===== src/rtl/vec_edge_pkg.sv =====
// Shared types and default sizing for the vector edge monitor.
// Entry layout in the event FIFO is {mask, stamp}, mask in the upper bits.
package vec_edge_pkg;

    localparam int DEF_WIDTH = 3;
    localparam int DEF_DEPTH = 4;
    localparam int DEF_CNT_W = 8;

    typedef enum logic {
        DISARMED = 1'b0,
        ARMED    = 1'b1
    } mon_state_t;

    function automatic int entry_w(input int width, input int cnt_w);
        return width + cnt_w;
    endfunction

endpackage


===== src/rtl/edge_evt_fifo.sv =====
// Synchronous FIFO for edge records. Pointers carry one extra wrap bit
// so full and empty are told apart without a separate occupancy counter.
module edge_evt_fifo #(
    parameter int DW    = 11,
    parameter int DEPTH = 4
) (
    input  logic                     clk,
    input  logic                     rst_n,
    input  logic                     push_i,
    input  logic [DW-1:0]            data_i,
    output logic                     full_o,
    input  logic                     pop_i,
    output logic [DW-1:0]            data_o,
    output logic                     empty_o,
    output logic [$clog2(DEPTH):0]   count_o
);

    localparam int AW = $clog2(DEPTH);

    logic [DW-1:0] mem_q [DEPTH];
    logic [AW:0]   wr_ptr_q, wr_ptr_d;
    logic [AW:0]   rd_ptr_q, rd_ptr_d;
    logic          wr_en, rd_en;

    assign full_o  = (wr_ptr_q[AW] != rd_ptr_q[AW]) &&
                     (wr_ptr_q[AW-1:0] == rd_ptr_q[AW-1:0]);
    assign empty_o = (wr_ptr_q == rd_ptr_q);
    assign count_o = wr_ptr_q - rd_ptr_q;
    assign data_o  = mem_q[rd_ptr_q[AW-1:0]];

    // A full FIFO still accepts a write when the head leaves in the same cycle.
    assign rd_en = pop_i && !empty_o;
    assign wr_en = push_i && (!full_o || rd_en);

    // NOTE: every signal written in always_comb gets a default first, so no latch is inferred.
    always_comb begin
        wr_ptr_d = wr_ptr_q;
        rd_ptr_d = rd_ptr_q;
        if (wr_en) wr_ptr_d = wr_ptr_q + (AW+1)'(1);
        if (rd_en) rd_ptr_d = rd_ptr_q + (AW+1)'(1);
    end

    // NOTE: sequential state uses <= so every flop samples pre-edge values.
    always_ff @(posedge clk or negedge rst_n) begin
        if (!rst_n) begin
            wr_ptr_q <= '0;
            rd_ptr_q <= '0;
        end else begin
            wr_ptr_q <= wr_ptr_d;
            rd_ptr_q <= rd_ptr_d;
        end
    end

    // NOTE: storage is reset on purpose -- the head is a visible output that must read 0 out of reset.
    always_ff @(posedge clk or negedge rst_n) begin
        if (!rst_n) begin
            for (int i = 0; i < DEPTH; i++) mem_q[i] <= '0;
        end else if (wr_en) begin
            mem_q[wr_ptr_q[AW-1:0]] <= data_i;
        end
    end

endmodule


===== src/rtl/vec_edge_monitor.sv =====
// Clocked rising-edge monitor for a WIDTH-bit vector: toggles notifier on
// bit-0 rises and queues timestamped {mask, stamp} records for a consumer.
module vec_edge_monitor
    import vec_edge_pkg::*;
#(
    parameter int WIDTH = DEF_WIDTH,
    parameter int DEPTH = DEF_DEPTH,
    parameter int CNT_W = DEF_CNT_W
) (
    input  logic             clk,
    input  logic             rst_n,
    input  logic [WIDTH-1:0] d,
    input  logic             clr,
    output logic             notifier,
    output logic             evt_valid,
    input  logic             evt_ready,
    output logic [WIDTH-1:0] evt_mask,
    output logic [CNT_W-1:0] evt_stamp,
    output logic             overflow,
    output logic [CNT_W-1:0] drop_cnt
);

    localparam int EW = entry_w(WIDTH, CNT_W);
    localparam int AW = $clog2(DEPTH);

    mon_state_t       state_q, state_d;
    logic [WIDTH-1:0] d_q, d_d;
    logic [CNT_W-1:0] stamp_q, stamp_d;
    logic             notifier_q, notifier_d;
    logic             overflow_q, overflow_d;
    logic [CNT_W-1:0] drop_cnt_q, drop_cnt_d;

    logic [WIDTH-1:0] rise;
    logic             push, pop, room, push_ok, drop;
    logic             fifo_full, fifo_empty;
    logic [AW:0]      fifo_count;
    logic [EW-1:0]    fifo_head;

    // Arming cycle only captures d, so bits already high at reset release never count.
    always_comb begin
        state_d = state_q;
        d_d     = d;
        rise    = '0;
        case (state_q)
            DISARMED: state_d = ARMED;
            ARMED:    rise    = d & ~d_q;
            default:  state_d = DISARMED;
        endcase
    end

    assign pop     = evt_ready && !fifo_empty;
    assign push    = |rise;
    assign room    = !fifo_full || pop;
    assign push_ok = push && room;
    assign drop    = push && !room;

    always_comb begin
        stamp_d    = stamp_q + CNT_W'(1);
        notifier_d = notifier_q ^ rise[0];
        overflow_d = overflow_q;
        drop_cnt_d = drop_cnt_q;
        if (drop) begin
            // A drop in the same cycle as clr restarts the count at one.
            overflow_d = 1'b1;
            if (clr)                   drop_cnt_d = CNT_W'(1);
            else if (drop_cnt_q != '1) drop_cnt_d = drop_cnt_q + CNT_W'(1);
        end else if (clr) begin
            overflow_d = 1'b0;
            drop_cnt_d = '0;
        end
    end

    always_ff @(posedge clk or negedge rst_n) begin
        if (!rst_n) begin
            state_q    <= DISARMED;
            d_q        <= '0;
            stamp_q    <= '0;
            notifier_q <= 1'b0;
            overflow_q <= 1'b0;
            drop_cnt_q <= '0;
        end else begin
            state_q    <= state_d;
            d_q        <= d_d;
            stamp_q    <= stamp_d;
            notifier_q <= notifier_d;
            overflow_q <= overflow_d;
            drop_cnt_q <= drop_cnt_d;
        end
    end

    edge_evt_fifo #(
        .DW    (EW),
        .DEPTH (DEPTH)
    ) u_fifo (
        .clk     (clk),
        .rst_n   (rst_n),
        .push_i  (push_ok),
        .data_i  ({rise, stamp_q}),
        .full_o  (fifo_full),
        .pop_i   (pop),
        .data_o  (fifo_head),
        .empty_o (fifo_empty),
        .count_o (fifo_count)
    );

    assign notifier  = notifier_q;
    assign evt_valid = (fifo_count != '0);
    assign evt_mask  = fifo_head[EW-1:CNT_W];
    assign evt_stamp = fifo_head[CNT_W-1:0];
    assign overflow  = overflow_q;
    assign drop_cnt  = drop_cnt_q;

endmodule


===== config.mk =====
export PLATFORM = asap7
export DESIGN_NAME = vec_edge_monitor
export DESIGN_NICKNAME = d
export VERILOG_FILES = /design/src/rtl/vec_edge_pkg.sv /design/src/rtl/edge_evt_fifo.sv /design/src/rtl/vec_edge_monitor.sv
export SDC_FILE = /design/constraint.sdc
export NUM_CORES = 1
export LEC_CHECK = 0
export BUFFER_PORTS_ARGS = -buffer_cell BUFx2_ASAP7_75t_R
export CAP_MARGIN = 20
export CORE_MARGIN = 1
export CORE_UTILIZATION = 60
export CORNER = BC
export CTS_CLUSTER_SIZE = 28
export DETAILED_ROUTE_END_ITERATION = 16
export PLACE_DENSITY = 0.81
export SLEW_MARGIN = 20
export SYNTH_ARGS = -nofsm -noshare
export SYNTH_HDL_FRONTEND = slang
export SYNTH_SLANG_ARGS = --single-unit

===== constraint.sdc =====
# times in ps, capacitances in fF
create_clock -name clk -period 270 [get_ports clk]
set_clock_uncertainty 5 [all_clocks]
set_input_delay 54 -clock clk [delete_from_list [all_inputs] [get_ports clk]]
set_output_delay 54 -clock clk [all_outputs]
set_load 5 [all_outputs]

==> reports/qor.csv, run 1 <==
metric;value;unit
clockBufferDepth;2;
synth_top_area_share;48.0;%
synth_common_cells;72 x DFFASRHQNx1, 43 x AOI21x1, 41 x AND4x1;
setup_violations;0;
n_fill_cell;444;
period_share;99.0;%
clk_latency;48;ps
die_area;138;sq um
gr-max-usage-layer;M2;
num_io_pins;29;
status;completed;
r2r-end;u_fifo.mem_q[26];
die_h;11.7;um
fp.coreArea;91.3;sq um
dp_cells;518;
cts_buffers;9;
multi_input_area;24.9;sq um
grt_use_total;9.41;%
hpwlAfterDp;758;um
hold_path_class;input port to async pin;
maxCapViolations;0;
gr-usage-m2;24.4;%
seqPwrFrac;35.8;%
fin_nets;477;
pwr-share-clk;12.1;%
m3_usage;17.2;%
layout.cells.non_filler;545;
postSynthAreaPerCell;0.154;sq um
wire_per_inst;1.92;um
drc;0;
synthArstFlopShare;100;%
vias_per_cell;7.20;
fin_setup_tns;0;ps
switching_share;41.5;%
synth_warnings;1;
power_frac_comb;52.0;%
drtPass1Iterations;4;
critPathKind;flop to primary output;
period_needed;267;ps
portBuffers;28;
reg2reg_slack;21;ps
drt-initial-drc-count;149;
drive_above_1_share;26.5;%
grt_pass1_wl;1.66;mm
ys_types;34;
core.rowCount;35;
grt_pass1_vias;3324;
cts-root-buf;BUFx2;
fmax;3.74;GHz
switching_power;842;uW
yosys_most_used_dff;DFFASRHQNx1;
tightest_slew;95.8;ps
vias;3922;
grt.overflow.total;0;
syn_area;56.9;sq um
yosysTopAreaCell;DFFASRHQNx1;
area.growth.synth_to_final;14.9;%
register_area;27.3;sq um
slew_viol_final;0;
syn_inst;369;
diodes;0;
drtAntennaViolNets;0;
timing.rr.start;u_fifo.rd_ptr_q[1];
clock_sinks;72;
p_total;2.03;mW
wirelength;1.05;mm
ys_top_cells_by_area;DFFASRHQNx1 48%, AOI21x1 8.8%, AND4x1 7.4%, BUFx2 3.5%, OA211x2 3.1%;
grt_max_degree;50;
rsz0062_at_grt;true;
p_int;1.19;mW
setup.worst_path.start_class;flop;
pwr_density_cell;31000;nW/um^2
cp.arrival;208;ps
ir_worst_vdd;10.7;mV
start_util;62.3;%
synth-seq-cells;72;
worstSetupEndpointType;primary output;
post-synth-top-count-cell;DFFASRHQNx1;
path_clk_slew;28;ps
cp_max_fo;5;
p_leak;31.5;nW
reg2reg_depth;6;
slew_headroom;70.1;%
timing.final.hold_violations;0;
die_x;11.7;um
yosysSeqAreaShare;48.0;%
cts_tree;done;
grtUsagem4;2.38;%
gp_congestion;0.579;
cts_max_level;3;
required;211;ps
-- layout make-up --
type	count	area share, %
tie	73	4.89
sequential	72	41.8
clock buffer	12	1.74
clock inverter	4	0.491
inverter	31	2.12
tap	70	3.12
timing repair buffer	55	7.72
multi-input combinational	228	38.1
-- routing by layer --
metal,up-vias,wire (um)
M7,-,0
M6,0,0
M5,0,21
M4,24,134
M3,284,520
M2,2191,371
M1,1423,-
-- power by group through the flow --
stage	combinational, mW	clock, mW	sequential [mW]
final	1.05	0.246	0.727
after global routing	1.10	0.261	0.737
after CTS	0.994	0.247	0.723
after detailed placement	0.984	0	0.737
after global placement	0.973	0	0.733
after floorplan	0.878	0	0.713
-- placed cells by master (no fill, tap or decap), types with 2 or more instances in the layout --
| master | synthesis | layout |
|---|---|---|
| BUFx4f | 0 | 2 |
| AND3x1 | 9 | 9 |
| INVx1 | 31 | 29 |
| OR3x1 | 7 | 7 |
| AND3x2 | 2 | 2 |
| XOR2x2 | 6 | 6 |
| OA21x2 | 2 | 2 |
| OR5x1 | 4 | 4 |
| OAI21x1 | 12 | 12 |
| AO21x1 | 17 | 17 |
| OR4x1 | 10 | 10 |
| AO31x2 | 2 | 2 |
| NAND2x1 | 12 | 12 |
| OR2x2 | 11 | 11 |
| AND2x2 | 6 | 6 |
| NAND3x1 | 2 | 2 |
| BUFx2 | 27 | 35 |
| TIEHIx1 | 1 | 73 |
| AND4x1 | 41 | 41 |
| XNOR2x1 | 2 | 2 |
| OA211x2 | 15 | 15 |
| NOR2x1 | 10 | 10 |
| DFFASRHQNx1 | 72 | 72 |
| XNOR2x2 | 6 | 6 |
| BUFx3 | 3 | 19 |
| INVx4 | 0 | 2 |
| BUFx6f | 7 | 7 |
| XOR2x1 | 2 | 2 |
| AOI21x1 | 43 | 43 |
| INVx3 | 0 | 2 |
| INVx2 | 0 | 2 |
-- worst max-delay path by stage --
| stage | start | end | slack (ps) |
|---|---|---|---|
| after detailed placement | u_fifo.rd_ptr_q[1] | u_fifo.mem_q[25] | 47 |
| final | u_fifo.rd_ptr_q[1] | evt_mask[0] | 3 |
| after global routing | u_fifo.rd_ptr_q[1] | evt_mask[0] | -5 |
| after CTS | u_fifo.rd_ptr_q[1] | evt_stamp[0] | 0.5 |
| after global placement | u_fifo.rd_ptr_q[1] | u_fifo.mem_q[8] | 48 |
| after floorplan | u_fifo.rd_ptr_q[1] | evt_mask[0] | 58 |
-- worst max-delay path, cell delays in order, from the launching register on --
cell,delay [ps]
DFFASRHQNx1,60
BUFx3,21
BUFx6f,14
NAND2x1,6
OA211x2,25
AO21x1,16
BUFx3,17
-- metrics by stage --
stage	setup WS, ps	hold slack (ps)	util (%)	area (sq um)
global placement	47.9	34.0	68.5	62.6
finish	2.67	7.32	71.5	65.3
CTS	0.543	0.949	70.4	64.3
detailed placement	46.9	34.4	68.5	62.6
global route	-5.40	5.38	71.5	65.3
floorplan	58.1	23.3	-	60.0
-- state kept, by name, summed over array words and instances, names as in the netlist --
| name | cells |
|---|---|
| d_q | 3 |
| u_fifo.wr_ptr_q | 3 |
| drop_cnt | 8 |
| notifier | 1 |
| overflow | 1 |
| u_fifo.rd_ptr_q | 3 |
| stamp_q | 8 |
| state_q | 1 |
| u_fifo.mem_q | 44 |
-- cells by family (layout without fill, tap and decap cells) --
family                 count (synthesis)  after routing  share of synthesized area [%]
AO/OA/AOI/OAI                         95             95                           19.2
XOR/XNOR                              16             16                           4.62
buffers and inverters                 68            102                           8.10
flip-flops                            72             72                           48.0
other                                  1             73                         0.0769
AND/OR/NAND/NOR                      117            117                           20.1
-- repair_timing --
action	CTS	global route
setup buffers	1	2
gates cloned	0	5
endpoints found under the hold margin	1	2
gates resized for setup	2	16
hold buffers	1	2
setup endpoints to repair	11	10
pin swaps	0	0
Power figures use the tool's default switching activity.
==> run 2: changes to the inputs <==
Settings changed: ABC_AREA set to 1.
==> reports/qor.csv, run 2 <==
metric;value;unit;change
period_needed;260;ps;-7.25 ps
postSynthAreaPerCell;0.149;sq um;-3.1%
vias_per_cell;6.06;;-16%
crit_start;u_fifo.wr_ptr_q[1];;
diodes;0;;unchanged
slew_headroom;66.3;%;-3.7 points
wire_per_inst;1.63;um;-15%
post-synth-top-count-cell;DFFASRHQNx1;;
grt_pass1_wl;1.57;mm;-5.2%
die_h;11.8;um;+0.77%
yosysTopAreaCell;DFFASRHQNx1;;
wirelength;935;um;-11%
final_cell_mix;73 x TIEHIx1, 72 x DFFASRHQNx1, 60 x INVx1;;
path_clk_slew;26;ps;-3 ps
gp_congestion;0.546;;-5.6%
num_io_pins;29;;unchanged
yosys_most_used_dff;DFFASRHQNx1;;
p_leak;32.1;nW;+2.0%
critPathKind;flop to primary output;;
synth_xor_area_share;5.87;%;+1.3 points
pwr_density_cell;27500;nW/um^2;-11%
slew_viol_final;0;;unchanged
synth_comb_area_leader;simple AND/OR/NAND/NOR gates;;
drtAntennaViolNets;0;;unchanged
drc;0;;unchanged
syn_inst;388;;+5.1%
wl_m4;80;um;-40%
dp_cells;550;;+6.2%
cts_max_level;3;;unchanged
synth-seq-cells;72;;unchanged
ys_types;22;;-35%
vias;3472;;-11%
status;completed;;
hold_path_class;input port to flop;;
timing.final.hold_violations;0;;unchanged
synth-compound-area-share;15.9;%;-3.3 points
crit_end;evt_valid;;
layout.cells.non_filler;573;;+5.1%
cp.arrival;201;ps;-7 ps
ys_top_cells_by_area;DFFASRHQNx1 47%, OAI21x1 8.5%, NOR2x1 6.8%, NAND2x1 5.7%, NAND2x2 5.5%;;
ir_worst_vdd;8.19;mV;-24%
syn_area;57.9;sq um;+1.8%
final_common_cell;TIEHIx1;;
area.growth.synth_to_final;14.5;%;
clock_sinks;72;;unchanged
drive_above_1_share;24.4;%;-2.2 points
grt_max_degree;33;;-34%
setup_violations;0;;unchanged
grt_pass1_vias;3387;;+1.9%
yosysSeqAreaShare;47.1;%;-0.87 points
synthArstFlopShare;100;%;unchanged
cts_tree;done;;
tightest_slew;108;ps;+11.9 ps
cts-root-buf;BUFx2;;
cts_buffers;9;;unchanged
setup.worst_path.start_class;flop;;
top_register;u_fifo.mem_q;;
grt.overflow.total;0;;unchanged
drt-initial-drc-count;42;;-72%
hpwlAfterDp;673;um;-11%
synth_common_cells;72 x DFFASRHQNx1, 60 x INVx1, 45 x NOR2x1;;
reg2reg_depth;10;;+4
largest_reg_flops;44;;unchanged
wl_m3;493;um;-5.2%
synth_top_area_share;47.1;%;-0.87 points
cpPeakStageDelay;50;ps;-10 ps
core.rowCount;36;;+2.9%
r2r-end;u_fifo.mem_q[2];;
maxCapViolations;0;;unchanged
fin_nets;503;;+5.5%
period_share;96.3;%;-2.7 points
drtPass1Iterations;4;;unchanged
wl_m2;338;um;-8.9%
rsz0062_at_grt;false;;
synth-simple-area-share;22.6;%;+2.5 points
die_x;11.8;um;+0.77%
finish.utilization;69.8;%;-1.8 points
cp_slowest_cell;DFFASRHQNx1;;
fp.coreArea;95.0;sq um;+4.0%
grt_use_total;8.80;%;-0.60 points
required;211;ps;about the same
synth_warnings;1;;unchanged
synth_fa_ha_area_share;0;%;unchanged
timing.rr.start;u_fifo.rd_ptr_q[1];;
clockBufferDepth;2;;unchanged
portBuffers;28;;unchanged
crit_chain;BUFx3, XOR2x2, NOR2x1, NAND2x1, BUFx2;;
worstSetupEndpointType;primary output;;
fmax;3.85;GHz;+2.8%
reg2reg_slack;22;ps;about the same
min_path_cells;2;;
die_area;140;sq um;+1.5%
p_total;1.82;mW;-10%
fin_setup_tns;0;ps;unchanged
clk_latency;46;ps;-2 ps
cp_max_fo;6;;+1
start_util;61.0;%;-1.3 points
[run 2: cell types whose count changed after synthesis, sizes merged, moves of 15 or more]
cell   delta
OA211    -15
NOR2     +38
AND4     -42
BUF      -18
INV      +29
NAND2    +48
OAI21    +30
AOI21    -39
[run 2: metrics by stage]
stage	cell area [sq um]	hold WS [ps]	setup WS [ps]
after global placement	63.9	33.4	32.5
final	66.3	11.8	9.92
after detailed placement	63.9	33.9	29.1
after global routing	66.3	8.79	1.67
after floorplan	61.1	23.3	62.0
after CTS	66.1	0.767	10.3
[run 2: worst min path at each step]
stage	startpoint	to	slack, ps
after floorplan	stamp_q[0]	stamp_q[0]	23
after global placement	drop_cnt[6]	drop_cnt[6]	33
after detailed placement	drop_cnt[6]	drop_cnt[6]	34
after CTS	d[0]	d_q[0]	0.8
after global routing	d[2]	d_q[2]	9
final	d[2]	d_q[2]	12
[run 2: worst max-delay path: cells and delay by family (launching register included)]
family                    cells  cell delay (ps)
DFF                           1               50
xor gates and xnor gates      1               26
and+or+nand+nor               2               31
buffers and inverters         2               46
[run 2: layer usage]
metal | track usage, % | vias to the layer above | share of wire, %
M6 | 0 | 0 | 0
M5 | 2.56 | 0 | 2.2
M7 | 0 | - | 0
M3 | 18.9 | 200 | 53
M4 | 2.06 | 28 | 8.6
M2 | 19.5 | 1915 | 36
M1 | - | 1329 | -
[run 2: repair_timing]
item | in CTS | in global routing
hold buffers | 1 | 2
setup buffers | 4 | 0
hold endpoints to repair | 1 | 2
setup endpoints to repair | 11 | 0
resized for setup | 2 | 0
[run 2: cell families (layout without fill, tap and decap cells)]
kind of cell    after synthesis  count (layout)
simple gates                131             131
flops                        72              72
buf+inv                      79             120
compound gates               84              84
other cells                   1              73
xor+xnor                     21              21
[run 2: cell type report]
class | count | area, sq um
clock buffers | 15 | 1.62
clock inverters | 1 | 0.0729
fillers | 496 | 28.7
inverters | 60 | 2.62
multi-input cells | 236 | 25.7
flip-flops and latches | 72 | 27.3
well taps | 72 | 2.10
tie cells | 73 | 3.19
repair buffers | 44 | 3.66
[run 2: power breakdown]
part	switching, mW	internal (mW)
clock	0.137	0.138
sequential	0.0706	0.517
combinational	0.558	0.403
total	0.765	1.06
